File: src/rtl/boot_loader_pkg.sv
// boot_loader_pkg: shared state encoding and framing constants for the imem boot loader
package boot_loader_pkg;
  typedef enum logic [2:0] {S_LEN0, S_LEN1, S_DATA, S_CSUM, S_DONE, S_ERR} state_t;
  localparam int BYTES_PER_WORD = 4;
  localparam logic [7:0] CSUM_INIT = 8'h00;
endpackage

File: src/rtl/byte_to_word_packer.sv
// byte_to_word_packer: assembles little-endian bytes into 32-bit words
module byte_to_word_packer
  import boot_loader_pkg::*;
(
  input  logic        clk,
  input  logic        rst,
  input  logic        clr,
  input  logic        accept,
  input  logic [7:0]  data,
  output logic        word_valid,
  output logic [31:0] word
);
  localparam int IW = $clog2(BYTES_PER_WORD);
  logic [IW-1:0] r_idx;
  logic [31:0]   r_word;
  // the incoming byte is merged combinationally so the completed word is available on its own accept edge
  always_comb begin
    word = r_word;
    word[{r_idx, 3'b000} +: 8] = data;
  end
  assign word_valid = accept && (r_idx == IW'(BYTES_PER_WORD - 1));
  always_ff @(posedge clk or posedge rst)
    if (rst) begin
      r_idx  <= '0;
      r_word <= '0;
    end else if (clr) begin
      r_idx  <= '0;
      r_word <= '0;
    end else if (accept) begin
      r_idx  <= r_idx + IW'(1);
      r_word <= word;
    end
endmodule

File: src/rtl/imem_boot_loader.sv
// imem_boot_loader: loads a length-prefixed, XOR-checked byte stream into instruction memory
module imem_boot_loader
  import boot_loader_pkg::*;
#(
  parameter int ADDR_WIDTH = 8
) (
  input  logic                  clk,
  input  logic                  rst,
  input  logic                  in_valid,
  input  logic [7:0]            in_data,
  output logic                  in_ready,
  input  logic                  load_req,
  output logic                  imem_we,
  output logic [ADDR_WIDTH-1:0] imem_addr,
  output logic [31:0]           imem_wdata,
  output logic                  core_rst_n,
  output logic                  busy,
  output logic                  done,
  output logic                  err
);
  state_t                r_state, w_next;
  logic [15:0]           r_count;
  logic [ADDR_WIDTH-1:0] r_ptr;
  logic [7:0]            r_csum;
  logic                  w_acc, w_restart, w_word_valid, w_last_word;
  logic [15:0]           w_len;
  logic [31:0]           w_word;
  assign in_ready    = r_state inside {S_LEN0, S_LEN1, S_DATA, S_CSUM};
  assign busy        = in_ready;
  assign w_acc       = in_valid && in_ready;
  assign w_restart   = load_req && (r_state inside {S_DONE, S_ERR});
  assign w_len       = {in_data, r_count[7:0]};
  assign w_last_word = w_word_valid && (17'(r_ptr) + 17'd1 == 17'(r_count));
  byte_to_word_packer u_packer (
    .clk        (clk),
    .rst        (rst),
    .clr        (w_restart),
    .accept     (w_acc && r_state == S_DATA),
    .data       (in_data),
    .word_valid (w_word_valid),
    .word       (w_word)
  );
  always_comb begin
    w_next = r_state;
    unique case (r_state)
      S_LEN0:  w_next = w_acc ? S_LEN1 : S_LEN0;
      S_LEN1:  if (w_acc) w_next = (17'(w_len) > (17'd1 << ADDR_WIDTH)) ? S_ERR : (w_len == '0) ? S_CSUM : S_DATA;
      S_DATA:  if (w_last_word) w_next = S_CSUM;
      S_CSUM:  if (w_acc) w_next = (in_data == r_csum) ? S_DONE : S_ERR;
      default: if (load_req) w_next = S_LEN0;
    endcase
  end
  // status flags follow the state being entered so they update on the same edge
  always_ff @(posedge clk or posedge rst)
    if (rst) begin
      r_state    <= S_LEN0;
      imem_we    <= 1'b0;
      imem_addr  <= '0;
      imem_wdata <= '0;
      core_rst_n <= 1'b0;
      done       <= 1'b0;
      err        <= 1'b0;
      r_count    <= '0;
      r_ptr      <= '0;
      r_csum     <= CSUM_INIT;
    end else begin
      r_state    <= w_next;
      imem_we    <= w_word_valid;
      done       <= w_next == S_DONE;
      err        <= w_next == S_ERR;
      core_rst_n <= w_next == S_DONE;
      if (w_word_valid) begin
        imem_addr  <= r_ptr;
        imem_wdata <= w_word;
        r_ptr      <= r_ptr + ADDR_WIDTH'(1);
      end
      if (w_acc && r_state == S_LEN0) r_count[7:0] <= in_data;
      if (w_acc && r_state == S_LEN1) r_count[15:8] <= in_data;
      if (w_acc && r_state == S_DATA) r_csum <= r_csum ^ in_data;
      if (w_restart) begin
        r_count <= '0;
        r_ptr   <= '0;
        r_csum  <= CSUM_INIT;
      end
    end
endmodule

File: config.mk
export PLATFORM = asap7
export DESIGN_NAME = imem_boot_loader
export DESIGN_NICKNAME = d
export VERILOG_FILES = /design/src/rtl/boot_loader_pkg.sv /design/src/rtl/byte_to_word_packer.sv /design/src/rtl/imem_boot_loader.sv
export SDC_FILE = /design/constraint.sdc
export NUM_CORES = 1
export LEC_CHECK = 0
export ABC_CLOCK_PERIOD_IN_PS = 280
export BUFFER_PORTS_ARGS = -buffer_cell BUFx3_ASAP7_75t_R
export CORE_UTILIZATION = 30
export CORNER = TC
export CTS_CLUSTER_DIAMETER = 8
export DETAILED_ROUTE_END_ITERATION = 6
export PLACE_DENSITY = 0.62
export SLEW_MARGIN = 20
export SYNTH_ARGS = -nofsm -noshare
export SYNTH_HDL_FRONTEND = slang
export SYNTH_SLANG_ARGS = --single-unit
File: constraint.sdc
# times in ps, capacitances in fF
create_clock -name clk -period 280 [get_ports clk]
set_clock_uncertainty 5 [all_clocks]
set_input_delay 28 -clock clk [delete_from_list [all_inputs] [get_ports clk]]
set_output_delay 28 -clock clk [all_outputs]
set_load 0.5 [all_outputs]
### Word level (Yosys, flattened, before mapping)

Cells that the tools add are included.

| operators by class | value |
|---|---|
| shifts and indexed selects | 2 |
| reductions and logical operators | 15 |
| magnitude comparators | 1 |
| bitwise operators | 1 |
| $add $sub $neg | 4 |
| equality and inequality tests | 10 |
| mux-type cells | 21 |

Operators with widths:

| operator | count |
|---|---|
| 2-to-1 mux 32 bit | 2 |
| 2-to-1 mux 8 bit | 6 |
| bitwise mux 32 bit | 1 |
| variable shift 8 x 7 -> 32 bit, first input constant | 1 |
| variable part select 8 x 7 -> 32 bit | 1 |
| equality test 9 x 16 -> 1 bit | 1 |
| greater-than comparator 16 x 9 -> 1 bit, second input constant | 1 |
| logical NOT 16 bit | 1 |
| 2-to-1 mux 16 bit | 1 |
| 2-to-1 mux 3 bit | 5 |
| equality test 3 bit, second input constant | 4 |
| case mux 3 bit (4 select lines) | 1 |
| nonzero test 2 bit | 5 |
| adder 8 x 1 -> 9 bit, second input constant | 1 |
| adder 8 x 1 -> 8 bit, second input constant | 1 |
| equality test 8 bit | 1 |
| bitwise XOR 8 bit | 1 |
| logical AND 1 bit | 7 |
| negator 5 -> 7 bit | 1 |
| equality test 3 x 2 -> 1 bit, second input constant | 2 |
| 2-to-1 mux 2 bit | 2 |
| nonzero test 4 bit | 1 |
| equality test 3 x 1 -> 1 bit, second input constant | 1 |
| logical NOT 3 bit | 1 |
| other kinds (3) | 5 |

| storage, ports and cells | value |
|---|---|
| bits of input ports | 12 |
| logic and storage cells | 66 |
| output and inout port bits | 46 |
| register bits after elaboration | 112 |

### Longest topological paths before layout

Gate-level depths: netlist of run 1.

| logic depth | value |
|---|---|
| word-level depth | 9 |
| mapped depth | 8 |
| gate-level depth less buffers | 6 |

### Modules after synthesis

From an unflattened synthesis of run 1, not the netlist that was laid out.

| second synthesis, totals | value |
|---|---|
| cell total of the unflattened synthesis | 638 |
| area total of the unflattened synthesis | 90.090 sq um |

By module, submodules not included:

| module | instances | seq. area each (sq um) | area an instance (sq um) | cells each |
|---|---|---|---|---|
| imem_boot_loader | 1 | 29.568 | 57.897 | 392 |
| byte_to_word_packer | 1 | 12.889 | 32.193 | 246 |

### Worst setup path after synthesis of run 1

OpenSTA, ideal clock, no wires.

| timing path | value |
|---|---|
| path kind | register to register |
| from | reg u_packer.r_idx[0] |
| to | reg r_state[0] |
| clock period less this slack | 291.2 ps |
| library setup time | 19.0 ps |
| data arrival time | 267.2 ps |
| cell stages (with the launch flop) | 8 |
| required time | 256.0 ps |
| slack | -11.2 ps |
| path buffers | 1 |
| cells stage by stage | DFFASRHQNx1 > OR2x2 > OR4x1 > BUFx6f > INVx4 > AND4x1 > AND5x1 > AO31x2 |

| between the ends | value |
|---|---|
| cells in the longest elaborated chain, start to end | 5 |

Ends and longest elaborated chain:

| item | RTL line | source |
|---|---|---|
| start: declaration | byte_to_word_packer.sv:14 | `logic [IW-1:0] r_idx;` |
| start signal: assignment | byte_to_word_packer.sv:30 | `r_idx <= r_idx + IW'(1);` |
| equality test 2 bit | byte_to_word_packer.sv:21 | `assign word_valid = accept && (r_idx == IW'(BYTES_PER_WORD - 1));` |
| logical AND 1 bit | byte_to_word_packer.sv:21 |  |
| logical AND 1 bit | imem_boot_loader.sv:33 | `assign w_last_word = w_word_valid && (17'(r_ptr) + 17'd1 == 17'(r_count));` |
| 2-to-1 mux 3 bit | imem_boot_loader.sv:48 | `S_DATA: if (w_last_word) w_next = S_CSUM;` |
| case mux 3 bit (4 select lines) | imem_boot_loader.sv:45 | `unique case (r_state)` |
| named net w_next[0] | imem_boot_loader.sv:21 | `state_t r_state, w_next;` |
| end signal: assignment | imem_boot_loader.sv:67 | `r_state <= w_next;` |
| end: declaration | imem_boot_loader.sv:21 |  |

The timed path passes the listed nets, and every way through them passes these cells.
A chain may end at the register's enable or synchronous reset.

### Worst setup path after layout of run 1

| timing path | value |
|---|---|
| from | reg u_packer.r_idx[1] |
| to | reg r_state[0] |

Same word-level chain as after synthesis.

==> summary.md, run 1 <==
| Metric | Value |
|---|---|
| Placement Cell Area | 88.68 um2 |
| Reg2reg start | u_packer.r_idx[1]$_DFFE_PP0P_ |
| Worst skew pair latency | 67 ps |
| Area of the core | 246.9 um2 |
| Number of global-route vias before repair | 4551 |
| Max incr delay on CP | 66 ps |
| Final setup fails | 2 |
| Failing checks | negative setup slack |
| Worst slew pin tran | 124.8 ps |
| Row cnt | 58 |
| Io pins | 58 |
| Share of post-route cells with drive strength above 1 | 0.3300 |
| Leak | 0.07058 uW |
| Max-slew headroom | 0.6100 |
| Worst EP arrival | 329 ps |
| Max rail drop VDD | 4.372 mV |
| Critical path type | register to register |
| Crit Path Max Fanout | 3 |
| Hold Path Depth | 4 |
| Max Slew Vio Count | 0 |
| Maximum clock path buffer count | 2 |
| Die Footprint | 317.2 um2 |
| Setup crit start kind | register |
| GRT Total Usage | 0.05795 |
| CTS root buf | BUFx4 |
| Hold Path End | r_csum[7]$_DFFE_PP0P_ |
| Worst Hold Launch | in_data[7] |
| P per Cell Area | 13000 nW/um2 |
| Htree depth | 3 |
| Pin count of the biggest net entering global routing | 36 |
| Mean area per synthesized cell | 0.1491 um2 |
| CP cell instances | OR2x2, OR4x1, INVx5, AND4x1, AND5x1, AO31x2 |
| Critical path's slowest cell | DFFASRHQNx1 |
| R2R cell count | 6 |
| Max_cap viols | 0 |
| Worst hold path class | input port to register |
| Initial Util | 0.3037 |
| RSZ-0062 raised after global routing | yes |
| Global route overflow | 0 |
| Drt drc | 0 |
| Crit path required time | 325 ps |
| Wire length on M4 | 132 um |
| Outcome | finished with violations |
| Chip Width | 17.81 um |
| Setup TNS | -6.122 ps |
| Syn Inst Count | 503 |
| Power after layout | 1199 uW |
| Endpoint type of the worst setup path | register |
| CTS tree | done |
| Final WS setup | -4.886 ps |
| Vias | 5176 |
| Finished Cell Area | 92.22 um2 |
| Fin crit share | 1.017 |
| Drt wl/cell | 1.855 um |
| DRT iter0 DRCs | 147 |
| Number of nets in the layout | 704 |
| Seq cells post-synth | 104 |
| CTS clock-pin slew for the worst setup and hold paths | 30 ps |
| Global-route wire length before repair | 2353 um |
| M3 WL | 711 um |
| Routed Wire Length | 1508 um |
| M2 Wirelength | 637 um |
| Synth Cell Area | 75.00 um2 |
| Crit path time final | 284.9 ps |
| Die H | 17.81 um |
| Dpl hpwl | 1074 um |
| Yosys warns | 1 |
| IO Port Bufs | 57 |
| Fin util | 0.3735 |
| Avg Vias per Cell | 6.367 |
| Top Layer Used | M5 |
| Peak Freq | 3.510 GHz |
| Reg2Reg Setup Slack | -5 ps |
| Commonest register cell after synthesis | DFFASRHQNx1 |
| Synth unique cells | 33 |
| Gpl congestion | 0.5722 |
| Area grow syn2layout | 22.96% |
| Antenna-violating nets left | 0 |
| Post-synthesis async set-or-reset flop share | 1.000 |
| 1st-pass router iterations | 4 |
| Fin Hold WS | 3.474 ps |
| Sequential area share after synthesis | 0.5257 |
| Fin. Hold Viols | 0 |
| CTS Buf Count | 9 |
| RR Endpoint | r_state[0]$_DFF_PP0_ |
| Antenna Cells | 0 |
| Clock Sinks | 104 |
[logic make-up (layout without fill, tap and decap cells)]
family | Yosys count | after routing | synth area share
other | 1 | 104 | 0.0005832
flip-flops | 104 | 104 | 0.5257
AND/OR/NAND/NOR | 119 | 119 | 0.1427
AO/OA/AOI/OAI | 132 | 132 | 0.1995
XOR/XNOR | 18 | 18 | 0.03869
buffers and inverters | 129 | 220 | 0.09292
[layout make-up]
cell class / count / area (um2)
clock buffer: 15 / 1.618
tie: 104 / 4.549
sequential: 104 / 39.42
inverter: 91 / 4.097
multi-input combinational: 269 / 28.68
clock inverter: 1 / 0.1021
tap: 116 / 3.383
fill: 1207 / 154.7
timing repair buffer: 113 / 10.37
[placed cells by master (no fill, tap or decap), types with 2 or more instances in the layout]
| master | netlist | routed |
|---|---|---|
| BUFx6f | 1 | 8 |
| AND5x1 | 2 | 2 |
| INVx3 | 0 | 2 |
| INVx1 | 89 | 88 |
| OA21x2 | 42 | 42 |
| AO31x2 | 2 | 2 |
| AND2x2 | 19 | 18 |
| OAI22x1 | 8 | 8 |
| OR4x1 | 7 | 7 |
| TIEHIx1 | 1 | 104 |
| OA211x2 | 11 | 11 |
| OAI21x1 | 8 | 8 |
| AO21x1 | 20 | 20 |
| BUFx3 | 3 | 90 |
| BUFx2 | 33 | 17 |
| OR2x2 | 4 | 4 |
| AO32x1 | 25 | 25 |
| INVx5 | 0 | 2 |
| AND4x1 | 5 | 5 |
| NAND2x1 | 54 | 53 |
| AOI21x1 | 4 | 4 |
| AND3x1 | 11 | 11 |
| DFFASRHQNx1 | 104 | 104 |
| XNOR2x2 | 17 | 17 |
| OR3x1 | 9 | 9 |
| BUFx4 | 0 | 9 |
| NOR2x1 | 6 | 6 |
| AO22x1 | 9 | 9 |
| OR5x1 | 2 | 2 |
| BUFx10 | 0 | 2 |
[routing by layer]
layer | GRT usage | vias to the layer above
M7 | 0 | -
M6 | 0 | 0
M5 | 0.01390 | 0
M4 | 0.01637 | 42
M3 | 0.1093 | 288
M2 | 0.1456 | 2918
M1 | - | 1928
[per-stage QoR]
step,std cells,worst slack [ps]
6_report,813,-4.886
5_1_grt,813,-10.10
4_1_cts,806,-1.990
3_5_place_dp,777,3.612
3_3_place_gp,777,4.610
2_1_floorplan,606,-4.542
[worst max path at each step]
stage / start / to / slack [ps]
finish: u_packer.r_idx[1]$_DFFE_PP0P_ / r_state[0]$_DFF_PP0_ / -5
floorplan: r_ptr[3]$_DFFE_PP0P_ / r_state[0]$_DFF_PP0_ / -5
detailed placement: r_state[1]$_DFF_PP0_ / u_packer.r_word[3]$_DFFE_PP0P_ / 4
CTS: u_packer.r_idx[1]$_DFFE_PP0P_ / r_state[0]$_DFF_PP0_ / -2
global placement: u_packer.r_idx[1]$_DFFE_PP0P_ / r_state[0]$_DFF_PP0_ / 5
global route: u_packer.r_idx[1]$_DFFE_PP0P_ / r_state[0]$_DFF_PP0_ / -10
[power breakdown]
| group | switching [uW] | total, uW | internal (uW) | leakage [uW] |
|---|---|---|---|---|
| clock | 139 | 243 | 104 | 0.00209 |
| sequential | 58.8 | 487 | 428 | 0.0156 |
| combinational | 205 | 469 | 263 | 0.0529 |
| total | 403 | 1200 | 795 | 0.0706 |
[critical path, delay by kind of cell (launching register included)]
| kind | cells | cell delay [ps] |
|---|---|---|
| DFF | 1 | 66 |
| and+or+nand+nor | 4 | 158 |
| buffers and inverters | 1 | 15 |
| AOI/OAI and AO/OA | 1 | 22 |
[synth_stat cells (8+ instances only)]
cell / number / area, um2
AND2x2: 19 / 1.662
OAI21x1: 8 / 0.9331
AND3x1: 11 / 0.9623
XNOR2x2: 17 / 2.726
DFFASRHQNx1: 104 / 39.42
OR3x1: 9 / 0.7873
OA21x2: 42 / 4.287
INVx1: 89 / 3.893
NAND2x1: 54 / 4.724
OA211x2: 11 / 1.283
AO32x1: 25 / 2.916
AO22x1: 9 / 1.181
OAI22x1: 8 / 1.166
BUFx2: 33 / 2.406
AO21x1: 20 / 1.750
[flip-flops by register name, summed over array words and instances (netlist names)]
register,count
r_state,3
r_count,16
r_ptr,8
imem_wdata,32
imem_addr,8
imem_we,1
err,1
r_csum,8
u_packer.r_idx,2
u_packer.r_word,24
done,1
[repair_timing]
action	4_1_cts	5_1_grt
setup buffers	1	6
gates resized for setup	0	4
pin swaps	0	1
endpoints found under the hold margin	54	1
hold buffers	12	1
setup endpoints to repair	16	35
Power figures use the tool's default switching activity.
==> inputs of run 2 (changes only) <==
ABC_AREA = 1   (was unset)
==> run 2 against run 1 <==
  * The run still ends with negative setup slack unresolved
  * Count of clock-buffer cells in the layout decreased by 2
  * Clock power grew 5%
  * Largest power group unchanged
  * First-iteration DRC count grew 7.5%
  * Register-to-register slack is essentially flat
  * Synthesized cell count grew 15%
  * Die area rose by 7.1%
  * Non-clock buffer count down 6
  * Wire length increased by 5.8%
  * Cell count is 10% higher
  * Fmax rose by 0.31%
==> summary.md, run 2 <==
| Metric | Value |
|---|---|
| Outcome | finished with violations (unchanged) |
| Failing checks | negative setup slack (unchanged) |
| Chip Width | 18.43 um (was 17.81 um) |
| Top cells by area, synth | DFFASRHQNx1 (49%), AO21x1 (7.2%), NOR2x1 (7.1%) (was DFFASRHQNx1 (53%), NAND2x1 (6.3%), OA21x2 (5.7%)) |
| Gpl congestion | 0.5555 (was 0.5722) |
| Crit Path Max Fanout | 6 (was 3) |
| RSZ-0062 raised after global routing | yes (unchanged) |
| Worst Hold Launch | in_data[0] (was in_data[7]) |
| Dpl hpwl | 1171 um (was 1074 um) |
| Reg with most FFs | imem_wdata (unchanged) |
| Global-route wire length before repair | 2567 um (was 2353 um) |
| Worst slew pin tran | 105.3 ps (was 124.8 ps) |
| Avg Vias per Cell | 6.212 (was 6.367) |
| Final WS setup | -4.006 ps (was -4.886 ps) |
| Worst Path Buf+Inv | 0 (was 1) |
| CP cell instances | NOR2x2, NAND3x2, NOR2x2, NAND2x2, XOR2x1, NOR2x1, NAND2x1, OAI21x1, NOR2x2 (was OR2x2, OR4x1, INVx5, AND4x1, AND5x1, AO31x2) |
| Area of the multi-input gates | 34.57 um2 (was 28.68 um2) |
| Most common cell in the netlist | INVx1 (was DFFASRHQNx1) |
| Number of nets in the layout | 785 (was 704) |
| 1st-pass router iterations | 4 (unchanged) |
| Max_cap viols | 0 (unchanged) |
| Commonest register cell after synthesis | DFFASRHQNx1 (unchanged) |
| Endpoint type of the worst setup path | register (unchanged) |
| Max rail drop VDD | 3.531 mV (was 4.372 mV) |
| Seq cells post-synth | 104 (unchanged) |
| Non-Filler Instances | 898 (was 813) |
| Largest delay share family, worst path | simple AND/OR/NAND/NOR gates (unchanged) |
| Die Footprint | 339.7 um2 (was 317.2 um2) |
| Placement Cell Area | 95.85 um2 (was 88.68 um2) |
| P per Cell Area | 11000 nW/um2 (was 13000 nW/um2) |
| Fin. Hold Viols | 0 (unchanged) |
| M2 Wirelength | 658 um (was 637 um) |
| Area grow syn2layout | 21.98% (was 22.96%) |
| Share of post-route cells with drive strength above 1 | 0.2262 (was 0.3300) |
| Placed cells | 868 (was 777) |
| Final setup fails | 2 (unchanged) |
| Synth unique cells | 26 (was 33) |
| Max-slew headroom | 0.6708 (was 0.6100) |
| Worst EP arrival | 331 ps (was 329 ps) |
| Drt drc | 0 (unchanged) |
| Worst skew pair latency | 68 ps (was 67 ps) |
| Reg2Reg Setup Slack | -4 ps (was -5 ps) |
| Fillers | 1341 (was 1207) |
| Pre-CTS worst setup slack | -2.039 ps (was 3.612 ps) |
| Cell repeated most along the worst path | NOR2x2 |
| Sequential area share after synthesis | 0.4868 (was 0.5257) |
| Crit path time final | 284.0 ps (was 284.9 ps) |
| Reg area | 39.42 um2 (unchanged) |
| IO Port Bufs | 57 (unchanged) |
| Max reg flops | 32 (unchanged) |
| Die H | 18.43 um (was 17.81 um) |
| Area of the core | 265.1 um2 (was 246.9 um2) |
| Worst hold path class | input port to register (unchanged) |
| Largest regs | imem_wdata: 32 flops, u_packer.r_word: 24 flops, r_count: 16 flops (unchanged) |
| Commonest non-fill, non-tap cells in the layout | INVx1 (114), DFFASRHQNx1 (104), TIEHIx1 (104) (was DFFASRHQNx1 (104), TIEHIx1 (104), BUFx3 (90)) |
| Mean area per synthesized cell | 0.1406 um2 (was 0.1491 um2) |
| Post-synthesis async set-or-reset flop share | 1.000 (unchanged) |
| Worst setup path start | r_ptr[0]$_DFFE_PP0P_ (was u_packer.r_idx[1]$_DFFE_PP0P_) |
| Syn Inst Count | 576 (was 503) |
| Leak | 0.06768 uW (was 0.07058 uW) |
| CTS Buf Count | 9 (unchanged) |
| Io pins | 58 (unchanged) |
| CTS root buf | BUFx4 (unchanged) |
| Synth Cell Area | 80.99 um2 (was 75.00 um2) |
| Htree depth | 3 (unchanged) |
| GRT Total Usage | 0.05801 (was 0.05795) |
| Fin util | 0.3727 (was 0.3735) |
| Cell taking the most area after synthesis | DFFASRHQNx1 (unchanged) |
| Peak Freq | 3.521 GHz (was 3.510 GHz) |
| Critical path type | register to register (unchanged) |
| Finished Cell Area | 98.79 um2 (was 92.22 um2) |
| Most common library cell in the layout ignoring fill and taps | INVx1 |
| Vias | 5578 (was 5176) |
| Drt wl/cell | 1.777 um (was 1.855 um) |
| Setup crit start kind | register (unchanged) |
| DRT iter0 DRCs | 158 (was 147) |
| Global route overflow | 0 (unchanged) |
| Post-synth top cells | INVx1 (117), DFFASRHQNx1 (104), AO21x1 (67) (was DFFASRHQNx1 (104), INVx1 (89), NAND2x1 (54)) |
| Share of the synthesized area in the top cell type | 0.4868 (was 0.5257) |
| Routed Wire Length | 1596 um (was 1508 um) |
| Wire length on M4 | 145 um (was 132 um) |
| Initial Util | 0.3056 (was 0.3037) |
| Number of global-route vias before repair | 4935 (was 4551) |
| Max incr delay on CP | 72 ps (was 66 ps) |
| Row cnt | 60 (was 58) |
| Critical path's slowest cell | DFFASRHQNx1 (unchanged) |
| Maximum clock path buffer count | 2 (unchanged) |
| M3 WL | 765 um (was 711 um) |
| Antenna Cells | 0 (unchanged) |
| Max Slew Vio Count | 0 (unchanged) |
| CTS tree | done (unchanged) |
| Crit path required time | 326 ps (was 325 ps) |
| Reg2reg start | r_ptr[0]$_DFFE_PP0P_ (was u_packer.r_idx[1]$_DFFE_PP0P_) |
| Clock Sinks | 104 (unchanged) |
| CTS clock-pin slew for the worst setup and hold paths | 30 ps (about the same) |
| Fin crit share | 1.014 (was 1.017) |
| Pin count of the biggest net entering global routing | 57 (was 36) |
| Antenna-violating nets left | 0 (unchanged) |
| Yosys warns | 1 (unchanged) |
[run 2: path summary, 6_finish.rpt]
kind / endpoint / depth (start not counted)
worst max-delay path: done$_DFF_PP0_ / 9
worst min-delay path: r_csum[0]$_DFFE_PP0P_ / 4
worst max register to register: done$_DFF_PP0_ / 9
worst min register to register: r_csum[5]$_DFFE_PP0P_ / 1
max in group asynchronous: u_packer.r_idx[1]$_DFFE_PP0P_ / 6
min in group asynchronous: imem_wdata[17]$_DFFE_PP0P_ / 5
[run 2: per-layer routing]
layer  vias up  part of all wire  GRT usage
M6           0                 0          0
M1        2134                 -          -
M3         273              0.48     0.1099
M4          38             0.091    0.02167
M7           -                 0          0
M2        3131              0.41     0.1430
M5           2             0.016    0.01119
[run 2: worst register-to-register path: stages (launching register included)]
cell         delay [ps]
DFFASRHQNx1          72
NOR2x2               33
NAND3x2              33
NOR2x2               18
NAND2x2              23
XOR2x1               27
NOR2x1               14
NAND2x1              14
OAI21x1              17
NOR2x2               12
[run 2: kinds of logic after synthesis]
kind of cell / count (synthesis) / share of synthesized area
simple gates: 165 / 0.2018
buf+inv: 143 / 0.08659
xor+xnor: 22 / 0.04410
compound gates: 141 / 0.1802
other cells: 1 / 0.0005401
flops: 104 / 0.4868
[run 2: layout make-up]
type / count / area share
clock buffers: 13 / 0.01564
clock inverters: 3 / 0.002804
inverters: 119 / 0.05357
multi-input cells: 328 / 0.3499
flip-flops and latches: 104 / 0.3991
well taps: 120 / 0.03542
tie cells: 104 / 0.04604
repair buffers: 107 / 0.09755
[run 2: what timing repair did]
| item | 4_1_cts | 5_1_grt |
|---|---|---|
| hold buffers | 11 | 2 |
| hold endpoints to repair | 43 | 2 |
| pin swaps | 0 | 2 |
| setup endpoints to repair | 2 | 38 |
| gates resized for setup | 0 | 3 |
| setup buffers | 0 | 1 |
[run 2: stage by stage]
| stage | hold WS (ps) | power, uW | setup TNS [ps] |
|---|---|---|---|
| 3_3_place_gp | 45.35 | 836.3 | 0 |
| 2_1_floorplan | 33.08 | 740.2 | -7.408 |
| 5_1_grt | 0.3433 | 1132 | -60.73 |
| 4_1_cts | 0.4700 | 1090 | -7.286 |
| 3_5_place_dp | 46.46 | 836.9 | -3.845 |
| 6_report | 3.987 | 1086 | -4.071 |
[run 2: power by group]
part	leakage (uW)	switching, uW	internal [uW]
clock	0.00226	149	106
combinational	0.0488	221	180
sequential	0.0166	47.4	382
==> inputs of run 3 (changes only) <==
ABC_CLOCK_PERIOD_IN_PS = 270   (was 280)
GPL_TIMING_DRIVEN = 0   (was unset)
PLACE_DENSITY = 0.6   (was 0.62)
SYNTH_HIERARCHICAL = 1   (was unset)
SYNTH_MINIMUM_KEEP_SIZE = 0   (was unset)
clock period = 270 ps   (was 280 ps; I/O delays follow)
==> run 3 against run 2 <==
  * The run still ends with negative setup slack unresolved
  * Largest power group unchanged
  * Non-clock buffer count is 29 higher
  * Clock power up 5%
  * Core utilization rose by 0.95 points
  * Critical path depth grew 6
==> summary.md, run 3 <==
| Metric | Value |
|---|---|
| Outcome | finished with violations (unchanged) |
| Failing checks | negative setup slack (unchanged) |
| Number of global-route vias before repair | 6031 (was 4935) |
| CP cell instances | INVx2, NOR2x1, AND3x4, BUFx12f, AND3x4, NAND2x2, NOR2x1, NAND2x1, NOR2x1, NAND2x1, NOR3x1, NAND2x1, NOR2x1, AOI21x1, AOI21x1 (was NOR2x2, NAND3x2, NOR2x2, NAND2x2, XOR2x1, NOR2x1, NAND2x1, OAI21x1, NOR2x2) |
| Leak | 0.1077 uW (was 0.06768 uW) |
| Synth Cell Area | 94.17 um2 (was 80.99 um2) |
| Global route overflow | 0 (unchanged) |
| Wire length on M4 | 151 um (was 145 um) |
| Hold Path Depth | 4 (unchanged) |
| Pin count of the biggest net entering global routing | 36 (was 57) |
| CTS tree | done (unchanged) |
| Most common library cell in the layout ignoring fill and taps | INVx1 (unchanged) |
| Main combinational cell family by area after synthesis | compound AO/OA/AOI/OAI gates (was simple AND/OR/NAND/NOR gates) |
| Power after layout | 1132 uW (was 1086 uW) |
| Top cells by area, synth | DFFASRHQNx1 (45%), OAI21x1 (11%), INVx1 (6.1%) (was DFFASRHQNx1 (49%), AO21x1 (7.2%), NOR2x1 (7.1%)) |
| Post-synthesis compound-gate area fraction | 0.2130 (was 0.1802) |
| Max_cap viols | 0 (unchanged) |
| Row cnt | 65 (was 60) |
| Post-synthesis adder-cell area fraction | 0 (unchanged) |
| Max Slew Vio Count | 0 (unchanged) |
| Gpl congestion | 0.5363 (was 0.5555) |
| 1st-pass router iterations | 3 (was 4) |
| Placed cells | 979 (was 868) |
| Simple-gate share of the synthesized area | 0.1997 (was 0.2018) |
| Antenna Cells | 0 (unchanged) |
| Routed Wire Length | 2039 um (was 1596 um) |
| Area of the core | 309.9 um2 (was 265.1 um2) |
| RSZ-0062 raised after global routing | yes (unchanged) |
| Clock Sinks | 112 (was 104) |
| Worst skew pair latency | 70 ps (was 68 ps) |
| Drt drc | 0 (unchanged) |
| Setup TNS | -2080 ps (was -4.071 ps) |
| M3 WL | 990 um (was 765 um) |
| Fin Hold WS | 4.116 ps (was 3.987 ps) |
| Worst slew pin tran | 165.4 ps (was 105.3 ps) |
| Sequential area share after synthesis | 0.4508 (was 0.4868) |
| CTS Buf Count | 9 (unchanged) |
| Max-slew headroom | 0.4830 (was 0.6708) |
| Io pins | 58 (unchanged) |
| Global-route wire length before repair | 3206 um (was 2567 um) |
| Cell repeated most along the worst path | NOR2x1 (was NOR2x2) |
| Syn Inst Count | 680 (was 576) |
| Synth unique cells | 34 (was 26) |
| Mean area per synthesized cell | 0.1385 um2 (was 0.1406 um2) |
| Fin. Hold Viols | 0 (unchanged) |
| Vias | 6654 (was 5578) |
| Initial Util | 0.3039 (was 0.3056) |
| P per Cell Area | 9555 nW/um2 (was 11000 nW/um2) |
| Number of nets in the layout | 918 (was 785) |
| Final WS setup | -74.42 ps (was -4.006 ps) |
| Max rail drop VDD | 2.924 mV (was 3.531 mV) |
| Final setup fails | 66 (was 2) |
| Seq cells post-synth | 112 (was 104) |
| Antenna-violating nets left | 0 (unchanged) |
| Post-synth top cells | INVx1 (132), DFFASRHQNx1 (112), OAI21x1 (91) (was INVx1 (117), DFFASRHQNx1 (104), AO21x1 (67)) |
| Yosys warns | 33 (was 1) |
| Dpl hpwl | 1415 um (was 1171 um) |
| M2 Wirelength | 857 um (was 658 um) |
| Commonest non-fill, non-tap cells in the layout | INVx1 (125), DFFASRHQNx1 (112), TIEHIx1 (112) (was INVx1 (114), DFFASRHQNx1 (104), TIEHIx1 (104)) |
| Chip Width | 19.72 um (was 18.43 um) |
| Share of the synthesized area in the top cell type | 0.4508 (was 0.4868) |
| CTS root buf | BUFx4 (unchanged) |
| Avg Vias per Cell | 6.392 (was 6.212) |
| GRT Total Usage | 0.06564 (was 0.05801) |
| Critical path's slowest cell | DFFASRHQNx1 (unchanged) |
| IO Port Bufs | 57 (unchanged) |
| XOR/XNOR Fraction of Synth Area | 0.03282 (was 0.04410) |
| Share of post-route cells with drive strength above 1 | 0.2437 (was 0.2262) |
| Max incr delay on CP | 71 ps (was 72 ps) |
| Die Footprint | 388.8 um2 (was 339.7 um2) |
| Drt wl/cell | 1.959 um (was 1.777 um) |
| Largest regs | imem_wdata: 32 flops, u_packer/r_word: 32 flops, r_count: 16 flops (was imem_wdata: 32 flops, u_packer.r_word: 24 flops, r_count: 16 flops) |
| R2R cell count | 15 (was 9) |
| Cell taking the most area after synthesis | DFFASRHQNx1 (unchanged) |
| Fin crit share | 1.276 (was 1.014) |
| Crit Path Max Fanout | 3 (was 6) |
| Htree depth | 3 (unchanged) |
| Maximum clock path buffer count | 2 (unchanged) |
| Commonest register cell after synthesis | DFFASRHQNx1 (unchanged) |
| Non-Filler Instances | 1041 (was 898) |
| Setup crit start kind | register (unchanged) |
| Die H | 19.72 um (was 18.43 um) |
| Area grow syn2layout | 25.76% (was 21.98%) |
| Peak Freq | 2.903 GHz (was 3.521 GHz) |
| Endpoint type of the worst setup path | register (unchanged) |
| Worst EP arrival | 406 ps (was 331 ps) |
| Worst hold path class | input port to register (unchanged) |
| Critical path type | register to register (unchanged) |
| Crit path required time | 331 ps (was 326 ps) |
| Crit path time final | 344.4 ps (was 284.0 ps) |
| CTS clock-pin slew for the worst setup and hold paths | 34 ps (was 30 ps) |
| DRT iter0 DRCs | 174 (was 158) |
| Post-synthesis async set-or-reset flop share | 1.000 (unchanged) |
| Pre-CTS worst setup slack | -138.8 ps (was -2.039 ps) |
| Most common cell in the netlist | INVx1 (unchanged) |
[run 3: cell types whose count changed after synthesis, sizes merged, moves of 8 or more]
cell / before / now
NOR2: 73 / 61
OA21: 9 / 1
INV: 119 / 138
DFFASRHQN: 104 / 112
OAI22: 8 / 0
BUF: 24 / 33
AOI21: 7 / 15
NAND2: 33 / 47
OAI21: 18 / 91
OR3: 12 / 28
AO32: 32 / 11
[run 3: kinds of logic (layout without fill, tap and decap cells)]
kind of cell	count (synthesis)	count (layout)
AOI/OAI and AO/OA	188	188
and+or+nand+nor	188	190
buffers and inverters	171	290
DFF	112	112
xor gates and xnor gates	19	19
other	2	112
[run 3: layout make-up]
| cell class | count | area, um2 |
|---|---|---|
| Buffer | 32 | 5.118 |
| Clock buffer | 10 | 1.123 |
| Clock inverter | 6 | 0.8165 |
| Fill cell | 1571 | 191.5 |
| Inverter | 138 | 6.371 |
| Multi-Input combinational cell | 397 | 43.20 |
| Sequential cell | 112 | 42.46 |
| Tap cell | 130 | 3.791 |
| Tie cell | 112 | 4.899 |
| Timing Repair Buffer | 104 | 10.66 |
[run 3: critical path, delay by kind of cell, from the launching register on]
family | cells | cell delay, ps
and+or+nand+nor | 11 | 196
AOI/OAI and AO/OA | 2 | 31
DFF | 1 | 71
buffers and inverters | 2 | 34
[run 3: report_power, final]
| group | leakage (uW) | total (uW) | internal, uW | switching (uW) |
|---|---|---|---|---|
| sequential | 0.0187 | 449 | 413 | 35.8 |
| combinational | 0.0868 | 414 | 176 | 239 |
| clock | 0.00214 | 268 | 90.2 | 178 |
[run 3: per-layer routing]
metal  vias to the layer above  share of wire  global-route usage
M1                        2495              -                   -
M2                        3802           0.42              0.1632
M3                         312           0.49              0.1283
M4                          45          0.074             0.01582
M5                           0          0.019             0.01274
M6                           0              0                   0
M7                           -              0                   0
[run 3: per-stage QoR]
stage	util	area, um2
2_1_floorplan	-	99.65
3_3_place_gp	0.3499	108.4
3_5_place_dp	0.3521	109.1
4_1_cts	0.3814	118.2
5_1_grt	0.3822	118.4
6_report	0.3822	118.4
[run 3: what timing repair did]
action	CTS	global route
gates cloned	9	0
resized for setup	65	9
setup buffers	18	2
endpoints found under the hold margin	120	3
hold buffers	19	2
pin swaps	20	13
endpoints found under the setup margin	98	103
[run 3: worst paths after layout]
kind                                               from                              end  slack, ps
worst max-delay path               r_state[2]$_DFF_PP0_                    err$_DFF_PP0_        -74
worst min-delay path                         in_data[1]  u_packer/r_word[25]$_DFFE_PP0P_          4
worst max register to register     r_state[2]$_DFF_PP0_                    err$_DFF_PP0_        -74
worst min register to register  r_count[12]$_DFFE_PP0P_          r_count[12]$_DFFE_PP0P_         52
max in group asynchronous                           rst             r_ptr[5]$_DFFE_PP0P_        164
min in group asynchronous                           rst   u_packer/r_word[6]$_DFFE_PP0P_         11
